File: src/rtl/reg_file.sv
// SID-compatible register bank behind the SPI slave.
// Holds voice, filter and volume registers, emits per-voice gate-edge pulses
// and multiplexes the oscillator-3 / envelope-3 values onto the read path.
module reg_file #(
    parameter int NUM_VOICES = 3,
    parameter int ADDR_W     = 7
) (
    input  logic                      clk_i,
    input  logic                      rst_i,
    input  logic [ADDR_W-1:0]         reg_addr_i,
    input  logic [7:0]                reg_wdata_i,
    input  logic                      reg_we_i,
    output logic [7:0]                reg_rdata_o,
    input  logic [7:0]                osc3_i,
    input  logic [7:0]                env3_i,
    output logic [16*NUM_VOICES-1:0]  voice_freq_o,
    output logic [12*NUM_VOICES-1:0]  voice_pw_o,
    output logic [8*NUM_VOICES-1:0]   voice_ctrl_o,
    output logic [8*NUM_VOICES-1:0]   voice_ad_o,
    output logic [8*NUM_VOICES-1:0]   voice_sr_o,
    output logic [10:0]               filt_fc_o,
    output logic [7:0]                filt_res_o,
    output logic [7:0]                mode_vol_o,
    output logic [NUM_VOICES-1:0]     gate_rise_o,
    output logic [NUM_VOICES-1:0]     gate_fall_o
);

    localparam logic [ADDR_W-1:0] ADDR_FC_LO    = ADDR_W'(8'h15);
    localparam logic [ADDR_W-1:0] ADDR_FC_HI    = ADDR_W'(8'h16);
    localparam logic [ADDR_W-1:0] ADDR_RES_FILT = ADDR_W'(8'h17);
    localparam logic [ADDR_W-1:0] ADDR_MODE_VOL = ADDR_W'(8'h18);
    localparam logic [ADDR_W-1:0] ADDR_OSC3     = ADDR_W'(8'h1B);
    localparam logic [ADDR_W-1:0] ADDR_ENV3     = ADDR_W'(8'h1C);

    logic              we_q;
    logic              wr_pend_q;
    logic [ADDR_W-1:0] wr_addr_q;
    logic [7:0]        wr_data_q;
    logic              we_rise;

    logic [7:0] freq_lo_q [NUM_VOICES];
    logic [7:0] freq_hi_q [NUM_VOICES];
    logic [7:0] pw_lo_q   [NUM_VOICES];
    logic [3:0] pw_hi_q   [NUM_VOICES];
    logic [7:0] ctrl_q    [NUM_VOICES];
    logic [7:0] ad_q      [NUM_VOICES];
    logic [7:0] sr_q      [NUM_VOICES];
    logic [2:0] fc_lo_q;
    logic [7:0] fc_hi_q;
    logic [7:0] res_q;
    logic [7:0] mode_vol_q;
    logic [NUM_VOICES-1:0] gate_rise_q;
    logic [NUM_VOICES-1:0] gate_fall_q;
    logic [7:0] rdata_d;
    logic [7:0] rdata_q;

    assign we_rise = reg_we_i & ~we_q;

    // Detect the strobe's rising edge and latch the address/data to commit.
    always_ff @(posedge clk_i) begin
        // NOTE: sequential state uses non-blocking assignments only, so every
        // register sees the pre-edge values of the others.
        if (rst_i) begin
            // NOTE: we_q follows the strobe even in reset, so a strobe held
            // across reset release is not mistaken for a fresh edge.
            we_q      <= reg_we_i;
            wr_pend_q <= 1'b0;
            wr_addr_q <= '0;
            wr_data_q <= '0;
        end else begin
            we_q      <= reg_we_i;
            wr_pend_q <= we_rise;
            if (we_rise) begin
                wr_addr_q <= reg_addr_i;
                wr_data_q <= reg_wdata_i;
            end
        end
    end

    // Commit the pending write into the register bank and flag gate edges.
    always_ff @(posedge clk_i) begin
        if (rst_i) begin
            // NOTE: the register arrays are small and drive live datapaths,
            // so every entry is explicitly cleared rather than left unknown.
            for (int v = 0; v < NUM_VOICES; v++) begin
                freq_lo_q[v] <= '0;
                freq_hi_q[v] <= '0;
                pw_lo_q[v]   <= '0;
                pw_hi_q[v]   <= '0;
                ctrl_q[v]    <= '0;
                ad_q[v]      <= '0;
                sr_q[v]      <= '0;
            end
            fc_lo_q     <= '0;
            fc_hi_q     <= '0;
            res_q       <= '0;
            mode_vol_q  <= '0;
            gate_rise_q <= '0;
            gate_fall_q <= '0;
        end else begin
            gate_rise_q <= '0;
            gate_fall_q <= '0;
            if (wr_pend_q) begin
                for (int v = 0; v < NUM_VOICES; v++) begin
                    if (wr_addr_q == ADDR_W'(7 * v + 0)) freq_lo_q[v] <= wr_data_q;
                    if (wr_addr_q == ADDR_W'(7 * v + 1)) freq_hi_q[v] <= wr_data_q;
                    if (wr_addr_q == ADDR_W'(7 * v + 2)) pw_lo_q[v]   <= wr_data_q;
                    if (wr_addr_q == ADDR_W'(7 * v + 3)) pw_hi_q[v]   <= wr_data_q[3:0];
                    if (wr_addr_q == ADDR_W'(7 * v + 4)) begin
                        ctrl_q[v]      <= wr_data_q;
                        gate_rise_q[v] <= wr_data_q[0] & ~ctrl_q[v][0];
                        gate_fall_q[v] <= ~wr_data_q[0] & ctrl_q[v][0];
                    end
                    if (wr_addr_q == ADDR_W'(7 * v + 5)) ad_q[v]      <= wr_data_q;
                    if (wr_addr_q == ADDR_W'(7 * v + 6)) sr_q[v]      <= wr_data_q;
                end
                case (wr_addr_q)
                    ADDR_FC_LO:    fc_lo_q    <= wr_data_q[2:0];
                    ADDR_FC_HI:    fc_hi_q    <= wr_data_q;
                    ADDR_RES_FILT: res_q      <= wr_data_q;
                    ADDR_MODE_VOL: mode_vol_q <= wr_data_q;
                    default:       ;
                endcase
            end
        end
    end

    // Select the read value for the currently presented address.
    always_comb begin
        // NOTE: default first so no path through the decode infers a latch.
        rdata_d = '0;
        for (int v = 0; v < NUM_VOICES; v++) begin
            if (reg_addr_i == ADDR_W'(7 * v + 0)) rdata_d = freq_lo_q[v];
            if (reg_addr_i == ADDR_W'(7 * v + 1)) rdata_d = freq_hi_q[v];
            if (reg_addr_i == ADDR_W'(7 * v + 2)) rdata_d = pw_lo_q[v];
            if (reg_addr_i == ADDR_W'(7 * v + 3)) rdata_d = {4'b0000, pw_hi_q[v]};
            if (reg_addr_i == ADDR_W'(7 * v + 4)) rdata_d = ctrl_q[v];
            if (reg_addr_i == ADDR_W'(7 * v + 5)) rdata_d = ad_q[v];
            if (reg_addr_i == ADDR_W'(7 * v + 6)) rdata_d = sr_q[v];
        end
        case (reg_addr_i)
            ADDR_FC_LO:    rdata_d = {5'b00000, fc_lo_q};
            ADDR_FC_HI:    rdata_d = fc_hi_q;
            ADDR_RES_FILT: rdata_d = res_q;
            ADDR_MODE_VOL: rdata_d = mode_vol_q;
            ADDR_OSC3:     rdata_d = osc3_i;
            ADDR_ENV3:     rdata_d = env3_i;
            default:       ;
        endcase
    end

    // Register the read data toward the SPI slave.
    always_ff @(posedge clk_i) begin
        if (rst_i) rdata_q <= '0;
        else       rdata_q <= rdata_d;
    end

    for (genvar v = 0; v < NUM_VOICES; v++) begin : g_voice_out
        assign voice_freq_o[16*v +: 16] = {freq_hi_q[v], freq_lo_q[v]};
        assign voice_pw_o[12*v +: 12]   = {pw_hi_q[v], pw_lo_q[v]};
        assign voice_ctrl_o[8*v +: 8]   = ctrl_q[v];
        assign voice_ad_o[8*v +: 8]     = ad_q[v];
        assign voice_sr_o[8*v +: 8]     = sr_q[v];
    end

    assign filt_fc_o   = {fc_hi_q, fc_lo_q};
    assign filt_res_o  = res_q;
    assign mode_vol_o  = mode_vol_q;
    assign gate_rise_o = gate_rise_q;
    assign gate_fall_o = gate_fall_q;
    assign reg_rdata_o = rdata_q;

endmodule

File: config.mk
export PLATFORM = asap7
export DESIGN_NAME = reg_file
export DESIGN_NICKNAME = d
export VERILOG_FILES = /design/src/rtl/reg_file.sv
export SDC_FILE = /design/constraint.sdc
export NUM_CORES = 1
export LEC_CHECK = 0
export ABC_AREA = 1
export BUFFER_PORTS_ARGS = -buffer_cell BUFx2_ASAP7_75t_R
export CAP_MARGIN = 20
export CORE_MARGIN = 1
export CORE_UTILIZATION = 61
export CORNER = TC
export CTS_CLUSTER_DIAMETER = 10
export DETAILED_ROUTE_END_ITERATION = 7
export PLACE_DENSITY = 0.89
export REMOVE_ABC_BUFFERS = 1
export SETUP_SLACK_MARGIN = 50.0
export SYNTH_ARGS = -nofsm -noshare
export SYNTH_HDL_FRONTEND = slang
export SYNTH_SLANG_ARGS = --single-unit
File: constraint.sdc
# times in ps, capacitances in fF
create_clock -name clk_i -period 806 [get_ports clk_i]
set_input_delay 40.3 -clock clk_i [delete_from_list [all_inputs] [get_ports clk_i]]
set_output_delay 40.3 -clock clk_i [all_outputs]
set_load 1 [all_outputs]
; ---- After elaboration in Yosys (flattened, before gate mapping)
; Memories as Yosys holds them, arrays and structs flattened.
; Index checks and enable logic that the tools add are counted.
[totals]
ff_bits = 58
ram_bits = 156
inputBits = 34
output_inout_bits = 197
wordCells = 247
n_memories = 7
[mem_list]
columns = memory, words, word_bits, read_ports, rd_ports_with_merged_regs, write_ports, line
row1 = ad_q, 3, 8, 3, 0, 3, 46  ; logic [7:0] ad_q [NUM_VOICES];
row2 = ctrl_q, 3, 8, 3, 0, 3, 45  ; logic [7:0] ctrl_q [NUM_VOICES];
row3 = freq_hi_q, 3, 8, 3, 0, 3, 42  ; logic [7:0] freq_hi_q [NUM_VOICES];
row4 = freq_lo_q, 3, 8, 3, 0, 3, 41  ; logic [7:0] freq_lo_q [NUM_VOICES];
row5 = pw_lo_q, 3, 8, 3, 0, 3, 43  ; logic [7:0] pw_lo_q [NUM_VOICES];
row6 = sr_q, 3, 8, 3, 0, 3, 47  ; logic [7:0] sr_q [NUM_VOICES];
row7 = +1 memories, n/a, n/a, n/a, n/a, n/a, n/a
[classes]
n_eq_ne = 50
mux = 129
n_bitwise = 37
reduce_logical = 9
[ops]
columns = operator, n
row1 = 8-bit 2-to-1 mux, 39
row2 = 7-bit by 5-bit == test with 1-bit output (second input constant), 20
row3 = 7-bit by 4-bit == test with 1-bit output (second input constant), 16
row4 = 1-bit 2-to-1 mux, 86
row5 = 7-bit by 3-bit == test with 1-bit output (second input constant), 8
row6 = 8-bit one-hot mux with 6 select lines, 1
row7 = 7-bit by 2-bit == test with 1-bit output (second input constant), 4
row8 = 1-bit bitwise OR, 21
row9 = 7-bit by 1-bit == test with 1-bit output (second input constant), 2
row10 = 7-bit zero test, 2
row11 = 4-bit 2-to-1 mux, 3
row12 = 1-bit NOT, 9
row13 = 3-bit OR reduction, 3
row14 = 2-bit AND reduction, 4
row15 = 1-bit AND, 7

; ---- Logic depth before layout (Yosys ltp)
; Gate-level depths: netlist of run 1.
[depth]
ltp_word = 23
depth_mapped = 11
mapped_depth_nobuf = 10

; ---- Worst setup path before layout of run 1
; No wires, ideal clock.
[synth_path]
path_type = reg-to-reg
start = register wr_addr_q[0]
end = memory ad_q[0][6]
setup_ps = 21.1
arrival_time_ps = 264.5
required_ps = 784.9
path_slack_ps = 520.4
stages_incl_launch_ff = 9
path_buffers = 2
synth_period_minus_slack_ps = 285.6
cell_sequence = DFFHQNx1 -> INVx1 -> AND2x2 -> AND2x2 -> AO21x1 -> BUFx2 -> BUFx2 -> NOR2x1 -> AOI21x1
[synth_rtl]
columns = item, line
row1 = "start, declared", 37  ; logic [ADDR_W-1:0] wr_addr_q;
row2 = "start signal, assigned", 74  ; wr_addr_q <= reg_addr_i;
row3 = "end, declared", 46

==> results of run 1 <==
## critical path, delay by kind of cell
kind | cells | cell delay, ps
buffers and inverters | 3 | 138
and+or+nand+nor | 3 | 185
AOI/OAI and AO/OA | 2 | 124
## timing repair
item | in CTS | in global routing
hold buffers | 34 | 1
endpoints found under the hold margin | 17 | 1
endpoints found under the setup margin | 0 | 0
## cell usage after synthesis (all sizes together)
cell type | instances | area, um2
AND2 | 38 | 3.38
OA22 | 2 | 0.292
INV | 230 | 10.1
AND4 | 8 | 0.816
OAI21 | 99 | 11.5
OR3 | 8 | 0.700
OAI22 | 11 | 1.60
AOI221 | 10 | 2.04
BUF | 60 | 5.51
DFFHQN | 214 | 62.4
AOI21 | 105 | 12.2
AND3 | 23 | 2.01
NOR3 | 13 | 2.08
NAND3 | 8 | 1.28
AO21 | 27 | 2.36
OR4 | 5 | 0.510
NOR2 | 138 | 12.4
AO22 | 5 | 0.656
AND5 | 1 | 0.292
OA21 | 10 | 1.02
AO32 | 2 | 0.233
OA211 | 43 | 5.02
AO221 | 2 | 0.292
NAND2 | 201 | 17.8
AOI22 | 24 | 3.50
## layer usage
| layer | part of all wire | wire (um) | up-vias |
|---|---|---|---|
| M1 | - | - | 4595 |
| M2 | 0.30 | 1320 | 6590 |
| M3 | 0.49 | 2130 | 1186 |
| M4 | 0.16 | 711 | 204 |
| M5 | 0.041 | 176 | 2 |
| M6 | 0.00046 | 2 | 0 |
| M7 | 0 | 0 | - |
## layout make-up
cell class	count	area, um2	area share
Multi-Input combinational cell	783	82.1	0.444
Sequential cell	214	62.4	0.337
Timing Repair Buffer	272	20.5	0.111
Inverter	230	10.1	0.0548
Clock buffer	40	6.39	0.0345
Tap cell	118	3.44	0.0186
## stage by stage
step | hold slack [ps] | utilization | setup slack (ps)
after floorplan | 29.7 | - | 423
after global placement | 47.9 | 0.680 | 295
after detailed placement | 48.0 | 0.685 | 288
after CTS | 0.516 | 0.719 | 383
after global routing | 0.0734 | 0.719 | 366
final | 4.51 | 0.719 | 365
## cell families after synthesis
family / count (synthesis)
AOI/OAI and AO/OA: 340
DFF: 214
and+or+nand+nor: 443
buffers and inverters: 290
## power by group through the flow
stage / combinational, uW / sequential (uW) / clock [uW]
after global placement: 73.7 / 341 / 0
after CTS: 79.4 / 332 / 258
after floorplan: 50.7 / 340 / 0
after global routing: 83.3 / 332 / 267
final: 80.1 / 332 / 259
after detailed placement: 76.3 / 341 / 0
## registers in the layout (all words and copies together) (netlist names), 3 cells and up
signal / count
ctrl_q: 24
mode_vol_o: 8
freq_lo_q: 24
wr_addr_q: 7
fc_hi_q: 8
gate_rise_o: 3
pw_lo_q: 24
gate_fall_o: 3
filt_res_o: 8
ad_q: 24
fc_lo_q: 3
sr_q: 24
pw_hi_q: 12
wr_data_q: 8
freq_hi_q: 24
reg_rdata_o: 8
## final timing paths
check,to,slack [ps],cells past startpoint
max,ad_q[0][11],365,8
min,wr_addr_q[0],5,3
max reg2reg,ad_q[0][11],407,5
min reg2reg,gate_rise_o[0],55,1
==> results.sh, run 1 <==
export IMPL_drt_iter0_drc=251
export IMPL_cts_made_buffers=26
export IMPL_switching_share=0.251
export IMPL_total_power_uw=671
export IMPL_syn_cell_area_um2=160
export IMPL_hold_start="reg_addr_i[0]"
export IMPL_seq_area_frac_synth=0.390
export IMPL_place_hpwl_um=3390
export IMPL_insertedDiodeCount=0
export IMPL_post_route_period_util=0.547
export IMPL_cp_start_kind="input pin"
export IMPL_fp_dieW_um=18.2
export IMPL_drive_gt1_frac=0.274
export IMPL_crit_arrival_ps=518
export IMPL_run_status="finished, final reports clean"
export IMPL_ir_drop_mv=2.07
export IMPL_synth_seq_cells=214
export IMPL_synth_warnings=1
export IMPL_skew_ps=7.81
export IMPL_end_kind="flip-flop"
export IMPL_drc=0
export IMPL_worstSetupStartpoint="rst_i"
export IMPL_clock_latency_ps=99
export IMPL_grt_max_degree=49
export IMPL_grt_pass1_wl_um=6300
export IMPL_syn_area_per_cell_um2=0.124
export IMPL_setup_tns_ps=0
export IMPL_cp_max_fo=48
export IMPL_htreeDepth=1
export IMPL_grt_use_total=0.155
export IMPL_drt_total_wl_um=4340
export IMPL_grt_use_m4=0.0550
export IMPL_cts_tree="done"
export IMPL_power_frac_comb=0.119
export IMPL_powerDensity_nw_per_um2=3630
export IMPL_grt_setup_unrepaired="no"
export IMPL_synth_compound_area_frac=0.255
export IMPL_use_m2=0.334
export IMPL_cts_setup_buffers=0
export IMPL_power_clock_fraction=0.386
export IMPL_wl_per_cell_um=2.62
export IMPL_slowest_delay_ps=105
export IMPL_synth_xor_area_share=0
export IMPL_grt_pass1_vias=11400
export IMPL_clk_pin_slew_ps=16
export IMPL_overflow=0
export IMPL_synth_comb_area_leader="simple AND/OR/NAND/NOR gates"
export IMPL_nFillCells=1320
export IMPL_io_pins=231
export IMPL_slew_headroom=0.158
export IMPL_worstMarginPinSlew_ps=269
export IMPL_stdcell_area_um2=185
export IMPL_top_usage_layer="M2"
export IMPL_place_gp_congestion=0.632
export IMPL_switching_power_uw=168
export IMPL_placed_cells=1582
export IMPL_hold_class="in -> reg"
export IMPL_die_area_um2=331
export IMPL_vias=12600
export IMPL_finalMaxSlewViolations=0
export IMPL_grtUsagem3=0.328
export IMPL_max_cap_violations=0
export IMPL_yosysUniqueCellTypes=33
export IMPL_coreArea_um2=257
export IMPL_crit_slowest_cell="AO21x1"
export IMPL_critPathKind="in -> reg"
export IMPL_ant_nets=0
export IMPL_layout_common_cells="BUFx2 (270), INVx1 (224), DFFHQNx1 (214)"
export IMPL_final_cell_count_no_fill=1657
export IMPL_fp_row_count=59
export IMPL_die_h_um=18.2
export IMPL_power_share_sequential=0.494
export IMPL_required_ps=883
export IMPL_placedInstanceArea_um2=176
export IMPL_fin_nets=1561
export IMPL_cp_cell_sequence="BUFx2 -> INVx2 -> BUFx3 -> AND5x2 -> AND3x1 -> AO21x1 -> NOR2x1 -> AOI21x1"
export IMPL_start_util=0.623
export IMPL_final_common_cell="BUFx2"
export IMPL_p_int_uw=502
export IMPL_syn_inst=1287
export IMPL_setup_viol_count_final=0
export IMPL_synthAdderAreaFrac=0
export IMPL_cts_max_path_buffers=3
export IMPL_dr_pass1_iters=4
export IMPL_synthSimpleGateAreaFrac=0.258
export IMPL_clkSinkCount=214
export IMPL_fin_crit_ps=441
export IMPL_total_leakage_power_uw=0.171
export IMPL_io_buffers=230
export IMPL_cts_resized=0
export IMPL_area_growth_pct=15.5
export IMPL_cts_root_buf="BUFx4"
export IMPL_reg2reg_from="wr_addr_q[5]"
export IMPL_viasPerCell=7.59
export IMPL_hold_viol=0
export IMPL_fmax_mhz=2270
(Power assumes the default switching activity.)
==> run 2, diff against run 1 <==
- CORE_UTILIZATION: 61 -> 57
- PLACE_DENSITY: 0.89 -> 0.84
- clock period: 806 -> 450 ps (I/O delays scaled with it)
==> results.sh, run 2 (synthesis results as in run 1) <==
export IMPL_crit_slowest_cell="AO21x1"
export IMPL_post_route_period_util=0.827
export IMPL_max_cap_violations=0
export IMPL_cts_made_buffers=25
export IMPL_ant_nets=0
export IMPL_required_ps=526
export IMPL_clk_pin_slew_ps=17
export IMPL_io_pins=231
export IMPL_skew_ps=7.39
export IMPL_start_util=0.583
export IMPL_cts_root_buf="BUFx4"
export IMPL_pre_cts_ws_ps=87.3
export IMPL_cp_max_fo=19
export IMPL_reg2reg_slack_ps=78
export IMPL_worstSetupStartpoint="wr_addr_q[4]"
export IMPL_insertedDiodeCount=0
export IMPL_cp_start_kind="flip-flop"
export IMPL_setup_viol_count_final=0
export IMPL_drc=0
export IMPL_fin_nets=1595
export IMPL_placed_cells=1591
export IMPL_reg2reg_depth=5
export IMPL_fp_row_count=61
export IMPL_grt_use_total=0.149
export IMPL_total_leakage_power_uw=0.173
export IMPL_hold_class="in -> reg"
export IMPL_critPathKind="reg -> reg"
export IMPL_fin_crit_ps=372
export IMPL_clkSinkCount=214
export IMPL_hold_viol=0
export IMPL_power_frac_comb=0.126
export IMPL_cts_max_path_buffers=3
export IMPL_finalMaxSlewViolations=0
export IMPL_end_kind="flip-flop"
export IMPL_fmax_mhz=2690
export IMPL_switching_power_uw=305
export IMPL_r2r_end="ctrl_q[0][14]"
export IMPL_die_area_um2=352
export IMPL_slew_headroom=0.365
export IMPL_cts_tree="done"
export IMPL_io_buffers=230
export IMPL_grt_pass1_wl_um=6430
export IMPL_total_power_uw=1170
export IMPL_ir_drop_mv=4.07
export IMPL_vias=12700
export IMPL_cp_cell_sequence="AND5x2 -> AND3x1 -> AO21x1 -> NOR2x1 -> AOI21x1"
export IMPL_drt_iter0_drc=210
export IMPL_switching_share=0.260
export IMPL_run_status="finished, final reports clean"
export IMPL_die_h_um=18.8
export IMPL_grt_pass1_vias=11400
export IMPL_overflow=0
export IMPL_dr_pass1_iters=4
export IMPL_worstMarginPinSlew_ps=203
export IMPL_powerDensity_nw_per_um2=6270
export IMPL_coreArea_um2=275
export IMPL_htreeDepth=1
export IMPL_place_gp_congestion=0.640
export IMPL_grt_setup_unrepaired="no"
export IMPL_drive_gt1_frac=0.293
export IMPL_p_int_uw=869
export IMPL_cts_setup_buffers=0
export IMPL_worst_slack_ps=77.6
export IMPL_layout_common_cells="BUFx2 (307), INVx1 (224), DFFHQNx1 (214)"
export IMPL_final_cell_count_no_fill=1701
export IMPL_crit_arrival_ps=448
export IMPL_drt_total_wl_um=4400
export IMPL_grt_max_degree=48
export IMPL_slowest_delay_ps=94
export IMPL_critPathCapture="ctrl_q[0][14]"
export IMPL_final_common_cell="BUFx2"
export IMPL_fp_dieW_um=18.8
export IMPL_area_growth_pct=16.9
export IMPL_clock_latency_ps=97
export IMPL_wl_per_cell_um=2.59
export IMPL_viasPerCell=7.46
export IMPL_power_share_sequential=0.506
export IMPL_place_hpwl_um=3430
export IMPL_timing_hold_ws_ps=3.18
export IMPL_setup_tns_ps=0
export IMPL_power_clock_fraction=0.369
export IMPL_reg2reg_from="wr_addr_q[4]"
run 2: changes by cell type in the layout (fill, tap and decap cells not counted), sizes merged:
cell and change:
BUF +40
run 2: worst min path at each step:
stage	from	to	slack [ps]	depth (start not counted)
2_1_floorplan	reg_we_i	we_q	12	0
3_3_place_gp	reg_we_i	we_q	30	1
3_5_place_dp	reg_we_i	we_q	30	1
4_1_cts	rst_i	reg_rdata_o[1]	0.3	3
5_1_grt	env3_i[6]	reg_rdata_o[6]	0.5	5
6_report	env3_i[6]	reg_rdata_o[6]	3	5
run 2: area by class of cell:
type / count / area (um2)
Tap cell: 122 / 3.56
Clock buffer: 45 / 5.96
Multi-Input combinational cell: 783 / 82.1
Sequential cell: 214 / 62.4
Timing Repair Buffer: 307 / 23.1
Inverter: 230 / 10.1
Fill cell: 1463 / 87.5
run 2: repair_timing:
action / CTS / global route
hold endpoints to repair: 25 / 2
hold buffers: 63 / 2
resized for setup: 0 / 0
run 2: layer usage:
| layer | part of all wire | track usage | wire length [um] |
|---|---|---|---|
| M7 | 0 | 0 | 0 |
| M6 | 0.0020 | 0 | 9 |
| M5 | 0.040 | 0.0328 | 176 |
| M4 | 0.15 | 0.0431 | 668 |
| M3 | 0.49 | 0.314 | 2170 |
| M2 | 0.31 | 0.333 | 1380 |
run 2: critical path, delay by kind of cell, from the launching register on:
kind	cells	cell delay (ps)
and+or+nand+nor	3	162
DFF	1	64
AOI/OAI and AO/OA	2	113
run 2: power groups by stage:
stage               logic, uW  clock network, uW  registers [uW]
global route              154                449             594
global placement          133                  0             611
CTS                       146                431             594
detailed placement        137                  0             611
floorplan                90.7                  0             609
finish                    148                433             593
run 2: metrics by stage:
step | util | cell area (um2)
floorplan | - | 155
global placement | 0.639 | 176
detailed placement | 0.643 | 177
CTS | 0.681 | 187
global route | 0.681 | 187
finish | 0.681 | 187
